$ cat src/rtl/updi_pkg.sv
// -----------------------------------------------------------------------------
// updi_pkg
// Shared UPDI definitions: UART frame constants, the 12-bit frame type, the
// frame-writer state encoding and the frame/parity helper functions. The frame
// builder is shared with the receive-side decoder.
// -----------------------------------------------------------------------------
package updi_pkg;

  localparam logic       UPDI_START = 1'b0;
  localparam logic [1:0] UPDI_STOP  = 2'b11;
  localparam int         FRAME_W    = 12;

  // Line order: bit 0 is transmitted first.
  typedef logic [FRAME_W-1:0] updi_frame_t;

  typedef enum logic [1:0] {
    FILL    = 2'd0,
    WRITE   = 2'd1,
    TX_REQ  = 2'd2,
    TX_WAIT = 2'd3
  } fw_state_t;

  // Parity bit over the data byte; odd = 1'b1 flips even parity to odd.
  function automatic logic updi_parity(input logic [7:0] data, input logic odd);
    return (^data) ^ odd;
  endfunction

  // {stop[1:0], parity, data[7:0] LSB-first, start}
  function automatic updi_frame_t updi_make_frame(input logic [7:0] data, input logic odd);
    return {UPDI_STOP, updi_parity(data, odd), data, UPDI_START};
  endfunction

endpackage

$ cat src/rtl/updi_frame_writer.sv
// -----------------------------------------------------------------------------
// updi_frame_writer
// Takes command bytes from CG_FSM, wraps each into a 12-bit UPDI UART frame and
// stores the frames at consecutive BUFF_MEM addresses. At the end of a command
// (i_last) or when the buffer is full, hands the memory port to PHY, pulses
// o_ten with the frame count on o_len, and waits for i_tend before accepting
// further bytes.
//
// Ports:
//   i_clk, i_rstn            clock, synchronous active-low reset
//   i_data/i_valid/i_last    byte stream from CG_FSM (handshake with o_ready)
//   o_ready                  byte can be accepted this cycle
//   o_csb0/o_web0            BUFF_MEM chip select / write enable, active low
//   o_addr0/o_din0           BUFF_MEM address and frame word
//   o_mem_own                1 = this block drives BUFF_MEM, 0 = PHY does
//   o_ten/o_len              transmit-enable pulse and frame count to PHY
//   i_tend                   end-of-transmission pulse from PHY
//   o_busy                   high whenever not in FILL
// -----------------------------------------------------------------------------
module updi_frame_writer
  import updi_pkg::*;
#(
  parameter int ADDR_W     = 7,
  parameter int DEPTH      = 128,
  parameter int PARITY_ODD = 0
) (
  input  logic              i_clk,
  input  logic              i_rstn,
  input  logic [7:0]        i_data,
  input  logic              i_valid,
  input  logic              i_last,
  output logic              o_ready,
  output logic              o_csb0,
  output logic              o_web0,
  output logic [ADDR_W-1:0] o_addr0,
  output logic [11:0]       o_din0,
  output logic              o_mem_own,
  output logic              o_ten,
  output logic [ADDR_W:0]   o_len,
  input  logic              i_tend,
  output logic              o_busy
);

  localparam logic [ADDR_W:0] DEPTH_C = (ADDR_W + 1)'(DEPTH);
  localparam logic            ODD_C   = (PARITY_ODD != 0) ? 1'b1 : 1'b0;

  fw_state_t         r_state;
  fw_state_t         w_state_nxt;

  // Write pointer is one bit wider than the address so a full buffer
  // (DEPTH == 2**ADDR_W) can be expressed as a count.
  logic [ADDR_W:0]   r_wptr;
  logic              r_last_q;
  logic              r_ready;
  logic              r_csb0;
  logic              r_web0;
  logic [ADDR_W-1:0] r_addr0;
  updi_frame_t       r_din0;
  logic              r_mem_own;
  logic              r_ten;
  logic [ADDR_W:0]   r_len;
  logic              r_busy;

  logic [ADDR_W:0]   w_wptr_nxt;
  logic              w_last_q_nxt;
  logic              w_ready_nxt;
  logic              w_csb0_nxt;
  logic              w_web0_nxt;
  logic [ADDR_W-1:0] w_addr0_nxt;
  updi_frame_t       w_din0_nxt;
  logic              w_mem_own_nxt;
  logic              w_ten_nxt;
  logic [ADDR_W:0]   w_len_nxt;
  logic              w_busy_nxt;

  logic              w_accept;
  logic [ADDR_W:0]   w_wptr_inc;
  logic              w_flush;

  assign w_accept   = (r_state == FILL) && r_ready && i_valid;
  assign w_wptr_inc = r_wptr + {{ADDR_W{1'b0}}, 1'b1};
  // A full buffer forces a flush even without i_last; both together flush once.
  assign w_flush    = r_last_q || (w_wptr_inc == DEPTH_C);

  // State register and all registered outputs.
  always_ff @(posedge i_clk) begin
    if (!i_rstn) begin
      r_state   <= FILL;
      r_wptr    <= {(ADDR_W + 1){1'b0}};
      r_last_q  <= 1'b0;
      r_ready   <= 1'b0;
      r_csb0    <= 1'b1;
      r_web0    <= 1'b1;
      r_addr0   <= {ADDR_W{1'b0}};
      r_din0    <= {FRAME_W{1'b0}};
      r_mem_own <= 1'b1;
      r_ten     <= 1'b0;
      r_len     <= {(ADDR_W + 1){1'b0}};
      r_busy    <= 1'b1;
    end else begin
      r_state   <= w_state_nxt;
      r_wptr    <= w_wptr_nxt;
      r_last_q  <= w_last_q_nxt;
      r_ready   <= w_ready_nxt;
      r_csb0    <= w_csb0_nxt;
      r_web0    <= w_web0_nxt;
      r_addr0   <= w_addr0_nxt;
      r_din0    <= w_din0_nxt;
      r_mem_own <= w_mem_own_nxt;
      r_ten     <= w_ten_nxt;
      r_len     <= w_len_nxt;
      r_busy    <= w_busy_nxt;
    end
  end

  // Next-state decode.
  always_comb begin
    w_state_nxt = r_state;
    case (r_state)
      FILL: begin
        if (w_accept) begin
          w_state_nxt = WRITE;
        end else begin
          w_state_nxt = FILL;
        end
      end
      WRITE: begin
        if (w_flush) begin
          w_state_nxt = TX_REQ;
        end else begin
          w_state_nxt = FILL;
        end
      end
      TX_REQ: begin
        w_state_nxt = TX_WAIT;
      end
      TX_WAIT: begin
        if (i_tend) begin
          w_state_nxt = FILL;
        end else begin
          w_state_nxt = TX_WAIT;
        end
      end
      default: begin
        w_state_nxt = FILL;
      end
    endcase
  end

  // Next values of the registered outputs and datapath registers.
  always_comb begin
    w_wptr_nxt    = r_wptr;
    w_last_q_nxt  = r_last_q;
    w_ready_nxt   = 1'b0;
    w_csb0_nxt    = 1'b1;
    w_web0_nxt    = 1'b1;
    w_addr0_nxt   = r_addr0;
    w_din0_nxt    = r_din0;
    w_mem_own_nxt = r_mem_own;
    w_ten_nxt     = 1'b0;
    w_len_nxt     = r_len;
    w_busy_nxt    = (w_state_nxt != FILL);
    case (r_state)
      FILL: begin
        if (w_accept) begin
          w_din0_nxt   = updi_make_frame(i_data, ODD_C);
          w_addr0_nxt  = r_wptr[ADDR_W-1:0];
          w_csb0_nxt   = 1'b0;
          w_web0_nxt   = 1'b0;
          w_last_q_nxt = i_last;
          w_ready_nxt  = 1'b0;
        end else begin
          // Also covers the first cycle after reset release.
          w_ready_nxt  = 1'b1;
        end
      end
      WRITE: begin
        w_wptr_nxt = w_wptr_inc;
        if (w_flush) begin
          w_len_nxt   = w_wptr_inc;
          w_ready_nxt = 1'b0;
        end else begin
          w_ready_nxt = 1'b1;
        end
      end
      TX_REQ: begin
        // Memory port goes to PHY together with the enable pulse; o_csb0 is
        // already high here, so it is never low while PHY owns the port.
        w_mem_own_nxt = 1'b0;
        w_ten_nxt     = 1'b1;
      end
      TX_WAIT: begin
        if (i_tend) begin
          w_wptr_nxt    = {(ADDR_W + 1){1'b0}};
          w_mem_own_nxt = 1'b1;
          w_len_nxt     = {(ADDR_W + 1){1'b0}};
          w_ready_nxt   = 1'b1;
        end else begin
          w_ready_nxt   = 1'b0;
        end
      end
      default: begin
        w_ready_nxt = 1'b0;
      end
    endcase
  end

  assign o_ready   = r_ready;
  assign o_csb0    = r_csb0;
  assign o_web0    = r_web0;
  assign o_addr0   = r_addr0;
  assign o_din0    = r_din0;
  assign o_mem_own = r_mem_own;
  assign o_ten     = r_ten;
  assign o_len     = r_len;
  assign o_busy    = r_busy;

endmodule

$ cat config.mk
export PLATFORM = ihp-sg13g2
export DESIGN_NAME = updi_frame_writer
export DESIGN_NICKNAME = d
export VERILOG_FILES = /design/src/rtl/updi_pkg.sv /design/src/rtl/updi_frame_writer.sv
export SDC_FILE = /design/constraint.sdc
export NUM_CORES = 1
export LEC_CHECK = 0
export ABC_AREA = 0
export BUFFER_PORTS_ARGS = -buffer_cell sg13g2_buf_2
export CORE_ASPECT_RATIO = 1.25
export CORE_UTILIZATION = 59
export DETAILED_ROUTE_END_ITERATION = 8
export GPL_ROUTABILITY_DRIVEN = 0
export GPL_TIMING_DRIVEN = 0
export PLACE_DENSITY = 0.94
export SETUP_SLACK_MARGIN = 0.3
export SLEW_MARGIN = 10
export SYNTH_ARGS = -nofsm -noshare
export SYNTH_HDL_FRONTEND = slang
export SYNTH_SLANG_ARGS = --single-unit
$ cat constraint.sdc
create_clock -name i_clk -period 3 [get_ports i_clk]
set_input_delay 0.45 -clock i_clk [delete_from_list [all_inputs] [get_ports i_clk]]
set_output_delay 0.45 -clock i_clk [all_outputs]
set_load 0.01 [all_outputs]
==> results of run 1 <==
## stage by stage
stage          hold slack (ns)  cell area (sq um)  setup slack (ns)
4_1_cts                 0.2946               4621             1.448
2_1_floorplan           0.2902               3959             1.846
3_5_place_dp            0.2811               4453             1.417
3_3_place_gp            0.2735               4358             1.608
6_report                0.2894               4621             1.430
5_1_grt                 0.3139               4621             1.243
## layout by cell type, fill, tap and decap left out, drive strengths merged
cell type / n
mux2: 1
nand4: 4
xor2: 1
or2: 1
nor3: 6
nor2b: 3
buf: 80
nor4: 1
and4: 1
nand2b: 3
a22oi: 5
nand3: 14
or4: 1
or3: 1
a21o: 6
tiehi: 41
dfrbpq: 41
inv: 15
tielo: 1
a21oi: 28
and2: 3
nand2: 44
o21ai: 11
nor2: 10
xnor2: 11
## how the worst max path moves through the flow
stage | to | slack (ns) | from
floorplan | o_len[0] | 1.85 | i_tend
global placement | o_len[0] | 1.61 | i_tend
detailed placement | o_len[7] | 1.42 | i_tend
CTS | o_addr0[3] | 1.45 | r_state[1]
global route | o_addr0[3] | 1.24 | r_state[1]
finish | o_addr0[3] | 1.43 | r_state[1]
## cells by family (layout without fill, tap and decap cells)
logic type	after synthesis	after routing	share of synthesized area, %
XOR/XNOR	12	12	4.748
multiplexers	1	1	0.5440
other	2	42	0.3957
buffers and inverters	22	95	5.292
flip-flops	41	41	54.75
AND/OR/NAND/NOR	92	92	20.92
AO/OA/AOI/OAI	50	50	13.35
## layout make-up
class                           instances  area share (%)
Buffer                                 14           3.219
Clock buffer                            9           2.827
Clock inverter                          7          0.8245
Inverter                                8          0.9815
Multi-Input combinational cell        155           31.41
Sequential cell                        41           43.46
Tie cell                               42           6.596
Timing Repair Buffer                   57           10.68
## report_power, final
part / internal [mW] / switching, mW / total [mW]
sequential: 0.751 / 0.00576 / 0.756
clock: 0.117 / 0.126 / 0.243
combinational: 0.0297 / 0.0460 / 0.0757
## synth_stat cells
cell	number	share of area, %
a21oi_2	1	0.40
xnor2_1	11	4.4
or2_1	1	0.25
inv_2	1	0.20
or3_1	1	0.35
nor3_2	1	0.45
xor2_1	1	0.40
nand2_1	44	8.7
a21o_1	6	2.1
tiehi	1	0.20
nor2b_1	3	0.74
and2_1	3	0.74
or4_1	1	0.40
and4_1	1	0.40
buf_8	1	0.64
mux2_2	1	0.54
buf_2	1	0.25
nand3_1	14	3.5
a22oi_1	5	1.5
nand2b_1	3	0.74
dfrbpq_1	41	55
nor2_1	10	2.0
inv_1	7	1.0
buf_4	4	1.6
o21ai_1	11	2.7
buf_1	8	1.6
nor4_1	1	0.30
tielo	1	0.20
a21oi_1	27	6.7
nand4_1	4	1.2
nor3_1	5	1.2
## layer usage
metal / up-vias / wire length [um]
Metal3: 75 / 2606
Metal5: - / 0
Metal1: 957 / -
Metal2: 795 / 4308
Metal4: 0 / 533
## registers in the layout, summed over array words and instances (netlist names)
| register | cells |
|---|---|
| o_din0 | 10 |
| o_len | 8 |
| r_wptr | 8 |
| o_addr0 | 7 |
| r_state | 2 |
| o_busy | 1 |
| o_mem_own | 1 |
| o_ready | 1 |
| o_ten | 1 |
| o_web0 | 1 |
| r_last_q | 1 |
## worst reg2reg max path, stage by stage (launching register included)
cell,delay (ns)
dfrbpq_1,0.19
buf_4,0.10
buf_1,0.16
inv_1,0.10
buf_1,0.17
nand4_1,0.09
buf_1,0.16
buf_2,0.13
buf_1,0.17
nand2_1,0.09
a21oi_1,0.09
==> metrics.txt, run 1 <==
drc violations 0; CTS Sinks 41; CP endpoint kind flip-flop; Fin Clk Skew 0.005999 ns; Power Density roughly 230 nW/um^2; CP Cell Sequence buf_4 -> buf_1 -> inv_1 -> buf_1 -> nand4_1 -> buf_1 -> buf_2 -> buf_1 -> nand2_1 -> a21oi_1; antenna cell count 0; worst-path fanout max 8; Initial DRT Pass Iterations 4; Post-CTS Hold Buffers 0; FF+latch count, synth 41; Clock Tree Root buf_4; well tap count 0; Yosys Warn Count 1; Slew Viols, Final 0; largest net degree at the start of global routing 9; clk slew on worst S/H paths 0.05 ns; fin util 79.30%; crit share post-route 52.33%; die area 13000 sq um; most used cell, CP buf_1; Worst R2R End o_addr0[3]; Initial Utilization 62.95%; CP Data Arrival Time 1.67 ns; total power 1.075 mW; Metal3 Use GR slightly above 10%; Worst Hold End o_len[4]; critical path type flip-flop to flip-flop; f_max 0.6370 GHz; post-DP HPWL 5808 um; routing usage on Metal4 0.4303%; CORE AREA 5828 sq um; Cell Area, Synth 3669 sq um; library cells used by synthesis 31; total global-route track usage between 8 and 9%; Hold Startpoint o_len[4]; Nets ~340; Slew headroom between 80 and 90%; GRT Max-Usage Layer Metal2; Leakage 101.9 nW; MaxCap Viol Count 0; Reg2Reg Depth 10; Syn-to-layout area delta 25.96%; initial antenna violation count 0; die width 105.5 um; unrepaired setup endpoints after global routing false; Min-Delay Path Class flip-flop to flip-flop; status completed; GRT overflow 0; Peak VDD IR 0.002189 V; Finish-stage setup viols 0; Seq/Total Area, Yosys 54.75%; CTS tree built; RR Startpoint r_state[1]; DRT antenna net count 0; Worst EP required 3.10 ns; share of layout cells above drive strength 1 18.92%; final instance count without filler cells 333; global-route wire length before repair 11840 um; Crit path max-delay family buffers and inverters; Setup TNS 0 ns; max incr delay on CP 0.19 ns; maximum clock path buffer count 2; Post-Syn Instances 220; DR iter-0 viols around 140; filler cell count 244; final hold vios 0; WP buf/inv 7; Hold Crit Depth 2; Die Span Y 123.2 um; vias in the first global route 1785; Metal2 usage in global routing approximately 25%; latest clock arrival within the worst-skew pair about 0.23 ns; register area 2009 sq um; Final min period 1.570 ns; Slew @ Worst Pin 0.3102 ns; Syn Area/Cell 16.68 sq um; Post-CTS Setup Bufs 0; Stages on worst setup path 10; via-per-instance ratio 5.486; R2R setup slack 1.43 ns; port bufs 44; Inserted Clock Buffers 9; H-Tree Level Count 3; CP startpoint kind flip-flop; Routed wire per std cell around 22 um; Crit-path slowest cell dfrbpq_1; CTS resizes 0; Cell Count Post-Placement about 320; Post-Route WL 7447 um; Ports 46; area of the multi-input gates 1452 sq um; row count 22; via count 1827; max-fanout violation count 0
(Power assumes the default switching activity.)
==> run 2: changes to the inputs <==
--- a/config.mk
+++ b/config.mk
@@ -8,11 +8,11 @@
 export ABC_AREA = 0
 export BUFFER_PORTS_ARGS = -buffer_cell sg13g2_buf_2
 export CORE_ASPECT_RATIO = 1.25
-export CORE_UTILIZATION = 59
+export CORE_UTILIZATION = 49
 export DETAILED_ROUTE_END_ITERATION = 8
 export GPL_ROUTABILITY_DRIVEN = 0
 export GPL_TIMING_DRIVEN = 0
-export PLACE_DENSITY = 0.94
+export PLACE_DENSITY = 0.84
 export SETUP_SLACK_MARGIN = 0.3
 export SLEW_MARGIN = 10
 export SYNTH_ARGS = -nofsm -noshare
==> constraint.sdc (replaced) <==
create_clock -name i_clk -period 1.4 [get_ports i_clk]
set_input_delay 0.21 -clock i_clk [delete_from_list [all_inputs] [get_ports i_clk]]
set_output_delay 0.21 -clock i_clk [all_outputs]
set_load 0.01 [all_outputs]
==> run 2 against run 1 <==
Total power rose by 120%. Clock-buffer cell count unchanged. Sequential share of layout area down 4.2 points. Die area grew 14%. Hold slack lost 0.14 ns. Wire length increased by 12%. Non-clock buffer count up 22. Cell area rose by 12%.
==> metrics.txt, run 2 (synthesis gave the netlist of run 1 again) <==
status completed; Routed wire per std cell 23.44 um (+4.8%); antenna cell count 0 (unchanged); Syn-to-layout area delta 40.50%; CTS Sinks 41 (unchanged); max incr delay on CP 0.20 ns (about the same); Finish-stage setup viols 0 (unchanged); well tap count 0 (unchanged); Hold Startpoint i_last; Die Span Y 131.7 um (+7.0%); Worst EP required 1.49 ns (-1.61 ns); GRT overflow 0 (unchanged); critical path type flip-flop to flip-flop; fin worst setup slack 0.2838 ns (-1.146 ns); Slew Viols, Final 0 (unchanged); Peak VDD IR 0.004769 V (+120%); Clock Tree Root buf_4; Cell Count Post-Placement 317 (unchanged); Nets 363 (+6.5%); WL Metal3 2846 um (+9.2%); vias in the first global route 1792 (+0.39%); most frequent cells in the layout buf_2, tiehi, nand2_1; DRT antenna net count 0 (unchanged); Inserted Clock Buffers 9 (unchanged); share of layout cells above drive strength 1 30.42% (+12 points); DR iter-0 viols 179 (+30%); Fin Clk Skew 0.003985 ns (-0.002015 ns); total global-route track usage 7.136% (-1.3 points); MaxCap Viol Count 0 (unchanged); Ports 46 (unchanged); most common cell after layout, fill and taps aside buf_2; WL Metal4 682 um (+28%); R2R setup slack 0.28 ns (-1.15 ns); Reg2Reg Depth 9 (-1); via-per-instance ratio 5.530 (+0.79%); Post-Place Worst Slack -0.1243 ns (-1.541 ns); Post-CTS Hold Buffers 0 (unchanged); Post-Route WL 8321 um (+12%); Crit-path slowest cell dfrbpq_2; final instance count without filler cells 355 (+6.6%); via count 1963 (+7.4%); post-DP HPWL 5512 um (-5.1%); CP startpoint kind flip-flop; Worst R2R End o_din0[9]; drc violations 0 (unchanged); global-route wire length before repair 11580 um (-2.1%); maximum clock path buffer count 2 (unchanged); worst-path fanout max 8 (unchanged); row count 25 (+14%); CORE AREA 7258 sq um (+25%); Crit path max-delay family buffers and inverters; Hold Crit Depth 3 (+1); crit share post-route 79.73% (+27 points); CP endpoint kind flip-flop; RR Startpoint r_state[1]; CP Cell Sequence buf_8 -> buf_16 -> inv_8 -> buf_8 -> and4_2 -> buf_8 -> buf_16 -> o21ai_1 -> a21oi_1; latest clock arrival within the worst-skew pair 0.23 ns (about the same); H-Tree Level Count 3 (unchanged); final hold vios 0 (unchanged); CTS tree built; Initial DRT Pass Iterations 4 (unchanged); filler cell count 322 (+32%); Leakage 170.5 nW (+67%); Min-Delay Path Class primary input to flip-flop; Final min period 1.116 ns (-0.4537 ns); wl on Metal2 4792 um (+11%); die area 14810 sq um (+14%); largest net degree at the start of global routing 9 (unchanged); die width 112.4 um (+6.5%); Slew headroom 91.03% (+3.4 points); unrepaired setup endpoints after global routing true; most used cell, CP buf_8; Power Density 459.5 nW/um^2 (+98%); f_max 0.8959 GHz (+41%); max-fanout violation count 0 (unchanged); initial antenna violation count 0 (unchanged); WP buf/inv 6 (-1); port bufs 44 (unchanged); max reg flops 10 (unchanged); fin util 71.03% (-8.3 points); clk slew on worst S/H paths 0.05 ns (about the same); Slew @ Worst Pin 0.2250 ns (-0.08521 ns); Initial Utilization 50.55% (-12 points); Worst Hold End r_last_q; CP Data Arrival Time 1.21 ns (-0.46 ns)
-- run 2: changes by cell type in the layout (fill, tap and decap cells not counted), sizes merged --
cell,previous run,this run
buf,80,102
-- run 2: worst register-to-register path, delay by kind of cell, from the launching register on --
| kind | cells | stage delay [ns] |
|---|---|---|
| flops | 1 | 0.20 |
| buf+inv | 6 | 0.42 |
| compound gates | 2 | 0.17 |
| simple gates | 1 | 0.20 |
-- run 2: worst max path at each step --
stage,startpoint,end,slack (ns),cells past startpoint
floorplan,r_wptr[0],o_len[7],0.34,5
global placement,r_wptr[0],o_len[6],0.18,5
detailed placement,r_state[1],o_addr0[4],-0.12,10
CTS,r_state[0],r_wptr[7],0.30,7
global route,r_wptr[0],o_len[7],0.21,9
finish,r_state[1],o_din0[9],0.28,9
-- run 2: final cells by class --
class | instances | area, sq um | area share [%]
clock inverter | 7 | 38.10 | 0.7392
tie | 42 | 304.8 | 5.913
sequential | 41 | 2023 | 39.25
timing repair buffer | 79 | 861.8 | 16.72
multi-input combinational | 155 | 1526 | 29.60
inverter | 8 | 63.50 | 1.232
buffer | 14 | 206.8 | 4.013
clock buffer | 9 | 130.6 | 2.534
-- run 2: power by group --
part           internal (mW)  switching, mW
sequential              1.61         0.0127
clock                  0.251          0.281
combinational          0.100          0.114
-- run 2: per-layer routing --
metal	part of all wire [%]	track usage, %
Metal2	58	20.99
Metal4	8.2	0.3817
Metal5	0	0
Metal3	34	8.640
-- run 2: timing repair --
action	4_1_cts	5_1_grt
pin swaps	3	16
setup endpoints to repair	33	31
cloned	0	0
resized for setup	33	38
setup buffers	11	11
-- run 2: metrics by stage --
stage	instance area [sq um]	hold slack (ns)	total power [mW]	TNS [ns]
floorplan	3959	0.2902	1.731	0
global placement	4358	0.2738	1.785	0
detailed placement	4453	0.2813	1.799	-1.022
CTS	4848	0.1500	2.342	0
global route	5155	0.1348	2.453	0
finish	5155	0.1451	2.369	0
==> run 3: changes to the inputs <==
==> constraint.sdc (replaced) <==
create_clock -name i_clk -period 0.97 [get_ports i_clk]
set_input_delay 0.1455 -clock i_clk [delete_from_list [all_inputs] [get_ports i_clk]]
set_output_delay 0.1455 -clock i_clk [all_outputs]
set_load 0.01 [all_outputs]
==> run 3 against run 2 <==
The flow now finishes with violations (setup timing). Clock-buffer cell count did not move. Cell area rose by 19%. Register-to-register slack got worse by 0.68 ns. Final cell count rose by 9.9%.
==> metrics.txt, run 3 (synthesis gave the netlist of run 1 again) <==
Clock Tree Root buf_4; well tap count 0 (unchanged); Min-Delay Path Class primary input to flip-flop; most common cell after layout, fill and taps aside buf_1; worst-path fanout max 4 (-4); Initial DRT Pass Iterations 4 (unchanged); Slew @ Worst Pin 0.2603 ns (+0.03534 ns); via count 2263 (+15%); Post-CTS Hold Buffers 0 (unchanged); Nets 398 (+9.6%); CTS Sinks 41 (unchanged); Slew Viols, Final 0 (unchanged); unrepaired setup endpoints after global routing true; filler cell count 229 (-29%); Cell Count Post-Placement 317 (unchanged); Finish-stage setup viols 34 (+34); latest clock arrival within the worst-skew pair 0.23 ns (about the same); share of layout cells above drive strength 1 42.56% (+12 points); Routed wire per std cell 27.88 um (+19%); f_max 0.7300 GHz (-19%); Power Density 580.2 nW/um^2 (+26%); initial antenna violation count 0 (unchanged); max-fanout violation count 0 (unchanged); Post-Route WL 10870 um (+31%); fin worst setup slack -0.3999 ns (-0.6837 ns); CORE AREA 7258 sq um (unchanged); row count 25 (unchanged); GRT overflow 0 (unchanged); MaxCap Viol Count 0 (unchanged); Final min period 1.370 ns (+0.2537 ns); drc violations 0 (unchanged); global-route wire length before repair 13080 um (+13%); Leakage 141.3 nW (-17%); total global-route track usage 8.134% (+1.0 points); Peak VDD IR 0.01345 V (+180%); Inserted Clock Buffers 9 (unchanged); max reg flops 10 (unchanged); Post-DP Area 4627 sq um (+3.9%); post-DP HPWL 5385 um (-2.3%); design area 6122 sq um (+19%); CP startpoint kind flip-flop; Ports 46 (unchanged); Initial Utilization 50.55% (unchanged); DR iter-0 viols 260 (+45%); failing checks setup timing; via-per-instance ratio 5.803 (+4.9%); Setup TNS -4.324 ns (-4.324 ns); Die Span Y 131.7 um (unchanged); antenna cell count 0 (unchanged); area of the multi-input gates 1666 sq um (+9.2%); critical path type flip-flop to flip-flop; CP Data Arrival Time 1.47 ns (+0.26 ns); DRT antenna net count 0 (unchanged); register area 2047 sq um (+1.2%); largest net degree at the start of global routing 9 (unchanged); Slew headroom 89.62% (-1.4 points); maximum clock path buffer count 2 (unchanged); final instance count without filler cells 390 (+9.9%); die area 14810 sq um (unchanged); die width 112.4 um (unchanged); Fin Clk Skew 0.007336 ns (+0.003351 ns); port bufs 44 (unchanged); final hold vios 0 (unchanged); most frequent cells in the layout buf_1, tiehi, buf_2; crit share post-route 141.2% (+61 points); CTS tree built; H-Tree Level Count 3 (unchanged); Syn-to-layout area delta 66.86%; vias in the first global route 1981 (+11%); clk slew on worst S/H paths 0.05 ns (about the same); Worst EP required 1.07 ns (-0.42 ns); status finished, violations left; CP endpoint kind flip-flop
-- run 3: cell types whose count changed in the layout (fill, tap and decap cells not counted), moves of 11 or more --
cell      delta
buf_1       +23
buf_2       -11
buf_8       +18
dfrbpq_1    -13
dfrbpq_2    +13
nand2_1     -20
nand2_2     +20
-- run 3: cell type report --
class	instances	share of cell area, %
clock inverters	7	0.6224
multi-input cells	155	27.21
flip-flops and latches	41	33.43
tie cells	42	4.979
inverters	8	1.423
plain buffers	14	3.527
clock buffers	9	2.134
repair buffers	114	26.67
-- run 3: final timing paths --
check                  start         end  slack (ns)  cells past startpoint
setup / recovery   r_wptr[0]    o_len[7]       -0.40                     10
setup reg to reg   r_wptr[0]    o_len[7]       -0.40                     10
hold / removal        i_last    r_last_q        0.09                      3
hold reg to reg   o_addr0[5]  o_addr0[5]        0.31                      2
-- run 3: layer usage --
metal   up-vias  global-route usage [%]  routed length [um]
Metal1     1069                       -                   -
Metal2     1033                   22.42                5763
Metal3      153                   10.69                3759
Metal4        8                  0.8588                1306
Metal5        -                       0                  45
-- run 3: through the flow --
step           hold slack, ns  utilization, %  setup WS, ns  power [mW]
2_1_floorplan          0.2461               -      -0.07853       2.527
6_report              0.08988           84.35       -0.3999       3.552
4_1_cts               0.08155           75.73       -0.1180       3.459
3_3_place_gp           0.2745           62.45       -0.2360       2.608
3_5_place_dp           0.2791           63.75       -0.4037       2.625
5_1_grt               0.07109           84.35       -0.4554       3.655
-- run 3: where the power goes --
group | switching (mW) | internal [mW] | total [mW]
combinational | 0.204 | 0.226 | 0.431
sequential | 0.0243 | 2.33 | 2.35
clock | 0.405 | 0.363 | 0.767
total | 0.633 | 2.92 | 3.55
-- run 3: worst max-delay path, cell delays in order, from the launching register on --
cell	delay, ns
dfrbpq_2	0.21
buf_8	0.08
nand4_1	0.14
buf_1	0.11
buf_1	0.08
buf_1	0.07
buf_1	0.08
buf_2	0.09
nor3_2	0.14
o21ai_1	0.13
a21oi_1	0.10
-- run 3: timing repair --
item,CTS,global route
resized for setup,71,51
endpoints found under the setup margin,46,73
pin swaps,22,25
setup buffers,30,27
